**src/rtl/song_writer.sv**
```systemverilog
// Converts live note events into packed note/wait song words and streams them
// to the song RAM write port, one entry per write cycle, 128 entries per take.
module song_writer #(
    parameter int SONG_WIDTH     = 7,
    parameter int NOTE_WIDTH     = 6,
    parameter int DURATION_WIDTH = 6,
    parameter int METADATA       = 3
) (
    input  logic                                       clk,
    input  logic                                       reset,
    input  logic                                       record,
    input  logic [1:0]                                 song,
    input  logic                                       beat,
    input  logic                                       note_valid,
    input  logic [NOTE_WIDTH-1:0]                      note,
    input  logic [DURATION_WIDTH-1:0]                  duration,
    output logic                                       note_ready,
    output logic                                       wr_en,
    output logic [SONG_WIDTH+1:0]                      wr_addr,
    output logic [NOTE_WIDTH+DURATION_WIDTH+METADATA:0] wr_data,
    output logic                                       recording,
    output logic                                       song_full,
    output logic [SONG_WIDTH:0]                        entry_count
);

    localparam int REC_W  = 1 + NOTE_WIDTH + DURATION_WIDTH + METADATA;
    localparam int ADDR_W = 2 + SONG_WIDTH;

    localparam logic [DURATION_WIDTH-1:0] MAX_GAP    = '1;
    localparam logic [SONG_WIDTH:0]       LAST_ENTRY = {1'b0, {SONG_WIDTH{1'b1}}};
    localparam logic [SONG_WIDTH:0]       ONE_ENTRY  = {{SONG_WIDTH{1'b0}}, 1'b1};

    typedef enum logic [2:0] {
        S_IDLE,
        S_ARMED,
        S_CAPTURE,
        S_WRITE_WAIT,
        S_WRITE_NOTE,
        S_FULL
    } state_t;

    state_t                       r_state;
    logic [1:0]                   r_song;
    logic [SONG_WIDTH:0]          r_entry_count;
    logic [DURATION_WIDTH-1:0]    r_gap;
    logic                         r_pending;
    logic                         r_stop;
    logic [NOTE_WIDTH-1:0]        r_note;
    logic [DURATION_WIDTH-1:0]    r_dur;
    logic                         r_wr_en;
    logic [ADDR_W-1:0]            r_wr_addr;
    logic [REC_W-1:0]             r_wr_data;
    logic                         r_note_ready;
    logic                         r_recording;
    logic                         r_song_full;

    logic [DURATION_WIDTH-1:0]    w_beat_inc;
    logic [DURATION_WIDTH-1:0]    w_gap_next;
    logic [SONG_WIDTH:0]          w_entry_inc;
    logic [ADDR_W-1:0]            w_addr_cur;
    logic [ADDR_W-1:0]            w_addr_inc;
    logic                         w_last_entry;

    function automatic logic [REC_W-1:0] f_note_rec(input logic [NOTE_WIDTH-1:0]     n,
                                                     input logic [DURATION_WIDTH-1:0] d);
        return {1'b0, n, d, {METADATA{1'b0}}};
    endfunction

    function automatic logic [REC_W-1:0] f_wait_rec(input logic [DURATION_WIDTH-1:0] g);
        return {1'b1, {NOTE_WIDTH{1'b0}}, g, {METADATA{1'b0}}};
    endfunction

    assign w_beat_inc   = {{(DURATION_WIDTH-1){1'b0}}, beat};
    assign w_gap_next   = r_gap + w_beat_inc;
    assign w_entry_inc  = r_entry_count + ONE_ENTRY;
    assign w_addr_cur   = {r_song, r_entry_count[SONG_WIDTH-1:0]};
    assign w_addr_inc   = {r_song, w_entry_inc[SONG_WIDTH-1:0]};
    assign w_last_entry = (r_entry_count == LAST_ENTRY);

    // Write outputs are loaded on the transition into a write state, so each
    // write state presents its record for exactly one cycle.
    always_ff @(posedge clk) begin
        if (reset) begin
            r_state       <= S_IDLE;
            r_song        <= '0;
            r_entry_count <= '0;
            r_gap         <= '0;
            r_pending     <= 1'b0;
            r_stop        <= 1'b0;
            r_note        <= '0;
            r_dur         <= '0;
            r_wr_en       <= 1'b0;
            r_wr_addr     <= '0;
            r_wr_data     <= '0;
            r_note_ready  <= 1'b0;
            r_recording   <= 1'b0;
            r_song_full   <= 1'b0;
        end else begin
            r_wr_en   <= 1'b0;
            r_wr_addr <= '0;
            r_wr_data <= '0;
            case (r_state)
                S_IDLE: begin
                    if (record) begin
                        r_state       <= S_ARMED;
                        r_song        <= song;
                        r_entry_count <= '0;
                        r_gap         <= '0;
                        r_pending     <= 1'b0;
                        r_stop        <= 1'b0;
                        r_note_ready  <= 1'b1;
                        r_recording   <= 1'b1;
                    end
                end
                S_ARMED: begin
                    if (!record) begin
                        r_state      <= S_IDLE;
                        r_note_ready <= 1'b0;
                        r_recording  <= 1'b0;
                    end else if (note_valid) begin
                        r_state      <= S_WRITE_NOTE;
                        r_note_ready <= 1'b0;
                        r_wr_en      <= 1'b1;
                        r_wr_addr    <= w_addr_cur;
                        r_wr_data    <= f_note_rec(note, duration);
                    end
                end
                S_CAPTURE: begin
                    r_gap <= w_gap_next;
                    if (!record) begin
                        r_note_ready <= 1'b0;
                        if (w_gap_next != '0) begin
                            r_state   <= S_WRITE_WAIT;
                            r_stop    <= 1'b1;
                            r_wr_en   <= 1'b1;
                            r_wr_addr <= w_addr_cur;
                            r_wr_data <= f_wait_rec(w_gap_next);
                        end else begin
                            r_state     <= S_IDLE;
                            r_recording <= 1'b0;
                        end
                    end else if (note_valid) begin
                        r_note_ready <= 1'b0;
                        r_wr_en      <= 1'b1;
                        r_wr_addr    <= w_addr_cur;
                        if (w_gap_next != '0) begin
                            r_state   <= S_WRITE_WAIT;
                            r_pending <= 1'b1;
                            r_note    <= note;
                            r_dur     <= duration;
                            r_wr_data <= f_wait_rec(w_gap_next);
                        end else begin
                            r_state   <= S_WRITE_NOTE;
                            r_wr_data <= f_note_rec(note, duration);
                        end
                    end else if (w_gap_next == MAX_GAP) begin
                        r_state      <= S_WRITE_WAIT;
                        r_note_ready <= 1'b0;
                        r_wr_en      <= 1'b1;
                        r_wr_addr    <= w_addr_cur;
                        r_wr_data    <= f_wait_rec(w_gap_next);
                    end
                end
                S_WRITE_WAIT: begin
                    r_entry_count <= w_entry_inc;
                    r_gap         <= w_beat_inc;
                    if (w_last_entry) begin
                        r_state     <= S_FULL;
                        r_song_full <= 1'b1;
                        r_pending   <= 1'b0;
                        r_stop      <= 1'b0;
                    end else if (r_pending) begin
                        r_state   <= S_WRITE_NOTE;
                        r_pending <= 1'b0;
                        r_wr_en   <= 1'b1;
                        r_wr_addr <= w_addr_inc;
                        r_wr_data <= f_note_rec(r_note, r_dur);
                    end else if (r_stop || !record) begin
                        r_state     <= S_IDLE;
                        r_stop      <= 1'b0;
                        r_recording <= 1'b0;
                    end else begin
                        r_state      <= S_CAPTURE;
                        r_note_ready <= 1'b1;
                    end
                end
                S_WRITE_NOTE: begin
                    r_entry_count <= w_entry_inc;
                    r_gap         <= w_gap_next;
                    if (w_last_entry) begin
                        r_state     <= S_FULL;
                        r_song_full <= 1'b1;
                    end else if (!record) begin
                        r_state     <= S_IDLE;
                        r_recording <= 1'b0;
                    end else begin
                        r_state      <= S_CAPTURE;
                        r_note_ready <= 1'b1;
                    end
                end
                S_FULL: begin
                    if (!record) begin
                        r_state     <= S_IDLE;
                        r_song_full <= 1'b0;
                        r_recording <= 1'b0;
                    end
                end
                default: begin
                    r_state      <= S_IDLE;
                    r_note_ready <= 1'b0;
                    r_recording  <= 1'b0;
                    r_song_full  <= 1'b0;
                end
            endcase
        end
    end

    assign note_ready  = r_note_ready;
    assign wr_en       = r_wr_en;
    assign wr_addr     = r_wr_addr;
    assign wr_data     = r_wr_data;
    assign recording   = r_recording;
    assign song_full   = r_song_full;
    assign entry_count = r_entry_count;

endmodule

```
**config.mk**
```make
export PLATFORM = ihp-sg13g2
export DESIGN_NAME = song_writer
export DESIGN_NICKNAME = d
export VERILOG_FILES = /design/src/rtl/song_writer.sv
export SDC_FILE = /design/constraint.sdc
export NUM_CORES = 1
export LEC_CHECK = 0
export BUFFER_PORTS_ARGS = -buffer_cell sg13g2_buf_2
export CAP_MARGIN = 10
export CORE_MARGIN = 20
export CORE_UTILIZATION = 60
export DETAILED_ROUTE_END_ITERATION = 7
export MAX_ROUTING_LAYER = Metal4
export PLACE_DENSITY = 0.85
export SLEW_MARGIN = 0
export SYNTH_ARGS = -nofsm -noshare
export SYNTH_HDL_FRONTEND = slang
export SYNTH_SLANG_ARGS = --single-unit
```
**constraint.sdc**
```tcl
create_clock -name clk -period 3.8 [get_ports clk]
set_input_delay 0.38 -clock clk [delete_from_list [all_inputs] [get_ports clk]]
set_output_delay 0.38 -clock clk [all_outputs]
set_load 0.05 [all_outputs]
```
**ihp-sg13g2_excerpts/config.mk**
```make
# Excerpt of ihp-sg13g2/config.mk
# A value set with ?= is a default, which the design's own settings replace.
export DONT_USE_CELLS += \
sg13g2_lgcp_1 \
sg13g2_sighold \
sg13g2_slgcp_1 \
sg13g2_dfrbp_2
export MIN_ROUTING_LAYER    ?= Metal2
export MAX_ROUTING_LAYER    ?= Metal5
```
**ihp-sg13g2_excerpts/tech.lef**
```lef
# Excerpt of ihp-sg13g2/lef/sg13g2_tech.lef
LAYER Metal1
  TYPE ROUTING ;
  DIRECTION HORIZONTAL ;
  PITCH 0.42 ;
  WIDTH 0.16 ;
END Metal1
LAYER Metal2
  TYPE ROUTING ;
  DIRECTION VERTICAL ;
  PITCH 0.48 ;
  WIDTH 0.20 ;
END Metal2
LAYER Metal3
  TYPE ROUTING ;
  DIRECTION HORIZONTAL ;
  PITCH 0.42 ;
  WIDTH 0.20 ;
END Metal3
LAYER Metal4
  TYPE ROUTING ;
  DIRECTION VERTICAL ;
  PITCH 0.48 ;
  WIDTH 0.20 ;
END Metal4
LAYER Metal5
  TYPE ROUTING ;
  DIRECTION HORIZONTAL ;
  PITCH 0.42 ;
  WIDTH 0.20 ;
END Metal5
# Excerpt of ihp-sg13g2/lef/sg13g2_stdcell.lef
SITE CoreSite
  CLASS CORE ;
  SIZE 0.48 BY 3.78 ;
END CoreSite
```
**ihp-sg13g2_excerpts/setRC.tcl**
```tcl
# Excerpt of ihp-sg13g2/setRC.tcl
# kohm/um and pF/um, for estimates until the routed wires are extracted.
set_layer_rc -layer Metal2 -resistance 2.53519E-03 -capacitance 1.69121E-04
set_layer_rc -layer Metal3 -resistance 1.54329E-03 -capacitance 1.82832E-04
set_layer_rc -layer Metal4 -resistance 6.31424E-04 -capacitance 1.66454E-04
set_layer_rc -layer Metal5 -resistance 6.84051E-04 -capacitance 8.57431E-05
set_wire_rc -signal -resistance 2.07259E-03 -capacitance 1.73072E-04
set_wire_rc -clock -resistance 2.48603E-03 -capacitance 1.44812E-04
```
**ihp-sg13g2_excerpts/cells.lib**
```liberty
/* Excerpt of the cell library that the flow read, with its values unchanged. It holds, for a
   selection of cell families, the type with the most total area after synthesis. It also covers
   part of the worst setup path after layout. Delay tables are given for some arcs of that path, cut
   to the rows and columns near its slews and loads. Other cells, attributes and tables are omitted.
   */
/* ihp-sg13g2/lib/sg13g2_stdcell_typ_1p20V_25C.lib */
library (sg13g2_stdcell_typ_1p20V_25C) {
  delay_model : table_lookup;
  capacitive_load_unit (1,pf);
  leakage_power_unit : "1pW";
  time_unit : "1ns";
  voltage_unit : "1V";
  input_threshold_pct_fall : 50;
  input_threshold_pct_rise : 50;
  nom_temperature : 25;
  nom_voltage : 1.2;
  output_threshold_pct_fall : 50;
  output_threshold_pct_rise : 50;
  slew_lower_threshold_pct_fall : 20;
  slew_lower_threshold_pct_rise : 20;
  slew_upper_threshold_pct_fall : 80;
  slew_upper_threshold_pct_rise : 80;
  operating_conditions (sg13g2_stdcell_typ_1p20V_25C) {
    process : 1;
    temperature : 25;
    voltage : 1.2;
  }
  lu_table_template (TIMING_DELAY_7x7ds1) {
    variable_1 : input_net_transition;
    variable_2 : total_output_net_capacitance;
  }
  cell (sg13g2_a21oi_1) {
    area : 9.072;
    cell_leakage_power : 114.477;
    pin (Y) {
      direction : "output";
      function : "!((A1*A2)+B1)";
    }
    pin (A1) {
      direction : "input";
      capacitance : 0.00301392;
    }
    pin (A2) {
      direction : "input";
      capacitance : 0.00304949;
    }
    pin (B1) {
      direction : "input";
      capacitance : 0.00287829;
    }
  }
  cell (sg13g2_buf_1) {
    area : 7.2576;
    pin (X) {
      direction : "output";
      function : "A";
      timing () {
        related_pin : "A";
        timing_sense : positive_unate;
        timing_type : combinational;
        cell_fall (TIMING_DELAY_7x7ds1) {
          index_1 ("0.0186, 0.0966");
          index_2 ("0.0234, 0.039, 0.0648");
          values ( \
            "0.107891, 0.142774, 0.200168", \
            "0.142136, 0.177085, 0.234525" \
          );
        }
      }
    }
    pin (A) {
      direction : "input";
      capacitance : 0.00226339;
    }
  }
  cell (sg13g2_dfrbpq_1) {
    area : 48.9888;
    cell_leakage_power : 510.516;
    pin (Q) {
      direction : "output";
      function : "IQ";
      timing () {
        related_pin : "CLK";
        timing_sense : non_unate;
        timing_type : rising_edge;
        cell_fall (TIMING_DELAY_7x7ds1) {
          index_1 ("0.0186, 0.0966, 0.174");
          index_2 ("0.001, 0.0234");
          values ( \
            "0.154285, 0.209118", \
            "0.191894, 0.246853", \
            "0.217177, 0.272107" \
          );
        }
      }
    }
    pin (CLK) {
      direction : "input";
      capacitance : 0.00276968;
    }
    pin (D) {
      direction : "input";
      capacitance : 0.00141962;
    }
    pin (RESET_B) {
      direction : "input";
      capacitance : 0.00508666;
    }
    ff (IQ,IQN) {
      clear : "RESET_B'";
      clocked_on : "CLK";
      next_state : "D";
    }
  }
  cell (sg13g2_nand2_1) {
    area : 7.2576;
    cell_leakage_power : 81.2456;
    pin (Y) {
      direction : "output";
      function : "!(A*B)";
      timing () {
        related_pin : "B";
        timing_sense : negative_unate;
        timing_type : combinational;
        cell_fall (TIMING_DELAY_7x7ds1) {
          index_1 ("0.3294, 0.6408");
          index_2 ("0.001, 0.0234");
          values ( \
            "0.0923331, 0.247586", \
            "0.116725, 0.327295" \
          );
        }
      }
    }
    pin (A) {
      direction : "input";
      capacitance : 0.00288593;
    }
    pin (B) {
      direction : "input";
      capacitance : 0.00297812;
    }
  }
  cell (sg13g2_nor3_1) {
    area : 9.072;
    pin (Y) {
      direction : "output";
      function : "!(A+B+C)";
      timing () {
        related_pin : "B";
        timing_sense : negative_unate;
        timing_type : combinational;
        cell_rise (TIMING_DELAY_7x7ds1) {
          index_1 ("0.0186, 0.0966");
          index_2 ("0.0234, 0.039");
          values ( \
            "0.270165, 0.406929", \
            "0.298894, 0.436026" \
          );
        }
      }
    }
    pin (A) {
      direction : "input";
      capacitance : 0.00301098;
    }
    pin (B) {
      direction : "input";
      capacitance : 0.00302226;
    }
    pin (C) {
      direction : "input";
      capacitance : 0.00289876;
    }
  }
  cell (sg13g2_o21ai_1) {
    area : 9.072;
    cell_leakage_power : 126.64;
    pin (Y) {
      direction : "output";
      function : "!((A1+A2)*B1)";
    }
    pin (A1) {
      direction : "input";
      capacitance : 0.00337155;
    }
    pin (A2) {
      direction : "input";
      capacitance : 0.0033406;
    }
    pin (B1) {
      direction : "input";
      capacitance : 0.00320963;
    }
  }
  cell (sg13g2_or2_1) {
    area : 9.072;
    pin (X) {
      direction : "output";
      function : "(A+B)";
      timing () {
        related_pin : "B";
        timing_sense : positive_unate;
        timing_type : combinational;
        cell_fall (TIMING_DELAY_7x7ds1) {
          index_1 ("0.174, 0.3294, 0.6408");
          index_2 ("0.001, 0.0234");
          values ( \
            "0.140645, 0.207804", \
            "0.173712, 0.24389", \
            "0.219241, 0.296161" \
          );
        }
      }
    }
    pin (A) {
      direction : "input";
      capacitance : 0.00246875;
    }
    pin (B) {
      direction : "input";
      capacitance : 0.00229712;
    }
  }
}
```
; ---- Use of the excerpt's cells after synthesis
[synth_cell_usage]
columns = cell_type, n, total_area_um2
row1 = dfrbpq_1, 59, 2890.3
row2 = a21oi_1, 47, 426.4
row3 = nand2_1, 58, 420.9
row4 = o21ai_1, 45, 408.2
row5 = buf_1, 18, 130.6
row6 = nor3_1, 10, 90.7
row7 = or2_1, 9, 81.6
row8 = other types (29), 168, 1683.4
row9 = total, 414, 6132.3

; ---- Cell delays on the worst setup path of the routed design
; Extracted parasitics: loads include the wires, and delays are computed at the effective capacitance, not at the whole load.
[layout_path_start]
path_type = register to register
launch_clk_at_ns = 0.3278
[layout_arcs]
columns = cell_type, arc, edge_in_out, wire_delay_in_ns, in_slew_ns, load_cap_pF, arc_delay_ns, out_arrival_ns
row1 = dfrbpq_1, CLK -> Q, rise -> fall, 0.0000, 0.0305, 0.0135, 0.1907, 0.5185
row2 = buf_1, A -> X, fall -> fall, 0.0000, 0.0497, 0.0306, 0.1373, 0.6558
row3 = nand3b_1, A_N -> Y, fall -> fall, 0.0003, 0.1005, 0.0347, 0.3142, 0.9703
row4 = or2_1, B -> X, fall -> fall, 0.0009, 0.3058, 0.0232, 0.2375, 1.2087
row5 = nor3_1, B -> Y, fall -> rise, 0.0002, 0.0896, 0.0339, 0.3881, 1.5970
row6 = nand2_1, B -> Y, rise -> fall, 0.0012, 0.4444, 0.0048, 0.1315, 1.7297
row7 = o21ai_1, B1 -> Y, fall -> rise, 0.0000, 0.0883, 0.0026, 0.0545, 1.7842
[layout_path_end]
arrival_ns = 1.7843
required_ns = 3.9930
slack_ns = 2.2088

==> results.json <==
{
  "status": "complete, but fails checks",
  "violations": "fanout limit",
  "htree_num_levels": 4,
  "use_metal3_pct": 12.4,
  "cap_violations": 0,
  "crit_type": "register to register",
  "pin_count": 56,
  "drv_fanout": 1,
  "layoutNonFillerInstCount": 547,
  "fin_nets": 563,
  "core.rowCount": 26,
  "place_inst": 525,
  "fin_crit_sh_pct": 41.9,
  "dr.pass1.iters": 5,
  "fin_crit_ns": 1.59,
  "synth_area_um2": 6130,
  "cts-resized-gates": 0,
  "maxSlewViolCount": 0,
  "synthCells": 414,
  "insertion_delay_ns": 0.33,
  "tap-cell-count": 0,
  "p_leak_nw": 196,
  "die_w_um": 141,
  "busiest_layer": "Metal2",
  "synth-main-ff-cell": "dfrbpq_1",
  "design_area_um2": 7410,
  "placed_area_um2": 6990,
  "fp.coreArea_um2": 9910,
  "ys_ff_latch": 59,
  "clock-root-buffer": "buf_4",
  "synth.distinct_cells": 36,
  "use_metal4_pct": 0,
  "worstPathCellList": "buf_1 -> nand3b_1 -> or2_1 -> nor3_1 -> nand2_1 -> o21ai_1",
  "critPathCaptureType": "register",
  "routabilityCongestion": 0.582,
  "grt_overflow": 0,
  "drc": 0,
  "worst-path-max-fanout": 7,
  "grt_pass1_vias": 3239,
  "yosys.area.top_type_share_pct": 47.1,
  "worst_clock_skew_ns": 0.00487,
  "ys_top_cells_by_area": "dfrbpq_1 (47%), a21oi_1 (7.0%), nand2_1 (6.9%), o21ai_1 (6.7%), a221oi_1 (3.8%)",
  "cts_tree": "done",
  "ys_seq_area_share_pct": 47.1,
  "cp_slowest_stage_delay_ns": 0.39,
  "grt_usage_pct": 12.0,
  "drive_gt1_share_pct": 13.9,
  "tightest_slew_ns": 0.444,
  "crit_slowest_cell": "nor3_1",
  "rsz0062_at_grt": "no",
  "synth_most_common_cell": "dfrbpq_1",
  "holdBufCountCts": 0,
  "antenna_cells": 0,
  "dieArea_um2": 19900,
  "antenna_left": 0,
  "synth_mux_area_share_pct": 0.296,
  "cts_num_sinks": 59,
  "ctsLongestPathBuffers": 2,
  "synth-xor-area-share_pct": 0.710,
  "place.port_buffers": 52,
  "synth_compound_area_share_pct": 21.5,
  "cts_buffers": 17,
  "slew_headroom_pct": 82.3,
  "finalHoldViolations": 0,
  "routedWlPerCell_um": 22.1,
  "path_buf_inv": 1,
  "fmax_mhz": 628,
  "hold_ws_ns": 0.204,
  "viasPerCell": 6.00,
  "finalSetupTns_ns": 0,
  "min_path_type": "input pin to register",
  "power.density_nw_per_um2": 222,
  "path_clk_slew_ns": 0.03,
  "use_metal2_pct": 23.4,
  "finalWirelength_um": 12100,
  "die_y_um": 141,
  "worst_ep_arrival_time_ns": 1.78,
  "ys_warn_count": 1,
  "num_vias": 3284,
  "antenna_found_initial": 0,
  "synth_common_cells": "dfrbpq_1 (59), nand2_1 (58), a21oi_1 (47)",
  "final-setup-viol-count": 0,
  "peakVddDrop_mv": 2.84,
  "crit_family": "simple AND/OR/NAND/NOR gates",
  "post-route-util_pct": 74.8,
  "worstPathRequired_ns": 3.99,
  "dpl.hpwl_um": 9520,
  "yosysTopAreaCell": "dfrbpq_1",
  "start_kind": "register",
  "grt_first_pass_wirelength_um": 19500,
  "grt_max_degree": 17,
  "postCtsSetupRepairBufs": 0,
  "synth-simple-area-share_pct": 24.3,
  "synth_comb_area_leader": "simple AND/OR/NAND/NOR gates",
  "drt_iter0_markers": 294,
  "area_delta_synth_final_pct": 20.8,
  "initial_utilization_pct": 61.9,
  "syn_area_per_cell_um2": 14.8
}
==> layer usage <==
layer   routed length (um)  share of wire [%]
Metal4                 444                3.7
Metal2                6590                 54
Metal5                   0                  0
Metal3                5060                 42
==> per-stage QoR <==
stage | worst slack [ns] | power [mW]
CTS | 2.20 | 1.65
global placement | 2.17 | 1.14
floorplan | 2.39 | 1.09
global route | 2.06 | 1.71
detailed placement | 2.11 | 1.15
finish | 2.21 | 1.65
==> where the power goes <==
group          switching (mW)  internal [mW]
registers              0.0157          0.877
logic                   0.168         0.0836
clock network           0.180          0.320
==> final cells by class <==
class | count | area (um2)
Sequential cell | 59 | 2890
Multi-Input combinational cell | 304 | 2870
Fill cell | 447 | 2500
Timing Repair Buffer | 78 | 660
Tie cell | 62 | 450
Clock buffer | 17 | 392
Inverter | 22 | 122
Clock inverter | 5 | 27.2
==> cell families after synthesis <==
logic type,after synthesis
xor+xnor,3
compound gates,129
mux,1
other cells,2
flops,59
buf+inv,49
simple gates,171
==> flip-flops by register name (all words and copies together), names as in the netlist <==
name / count
note_ready: 1
recording: 1
r_note: 6
r_stop: 1
wr_addr: 9
entry_count: 8
r_state: 3
r_pending: 1
r_song: 2
wr_en: 1
r_gap: 6
song_full: 1
wr_data: 13
r_dur: 6
==> path summary, 6_finish.rpt <==
kind | from | end | slack (ns) | cells after the start
max | r_state[2] | wr_data[12] | 2.21 | 6
min reg2reg | r_note[1] | wr_data[10] | 0.28 | 2
max reg2reg | r_state[2] | wr_data[12] | 2.21 | 6
min | reset | song_full | 0.20 | 2
==> cells in the final DEF, fill, tap and decap left out, types with 2 or more instances in the layout <==
cell,count
dfrbpq_1,59
tiehi,59
nand2_1,58
buf_2,52
a21oi_1,47
o21ai_1,45
nor2_1,28
inv_1,26
buf_1,26
nand3_1,19
a221oi_1,16
buf_8,16
nand2b_1,11
a21o_1,11
nor3_1,10
a22oi_1,9
or2_1,9
nor2b_1,8
and2_1,6
nand4_1,5
and4_1,4
and3_1,3
tielo,3
nor2_2,2
nand3b_1,2
nor4_2,2
xnor2_1,2
Note: power is estimated with default switching activity, not from simulation.
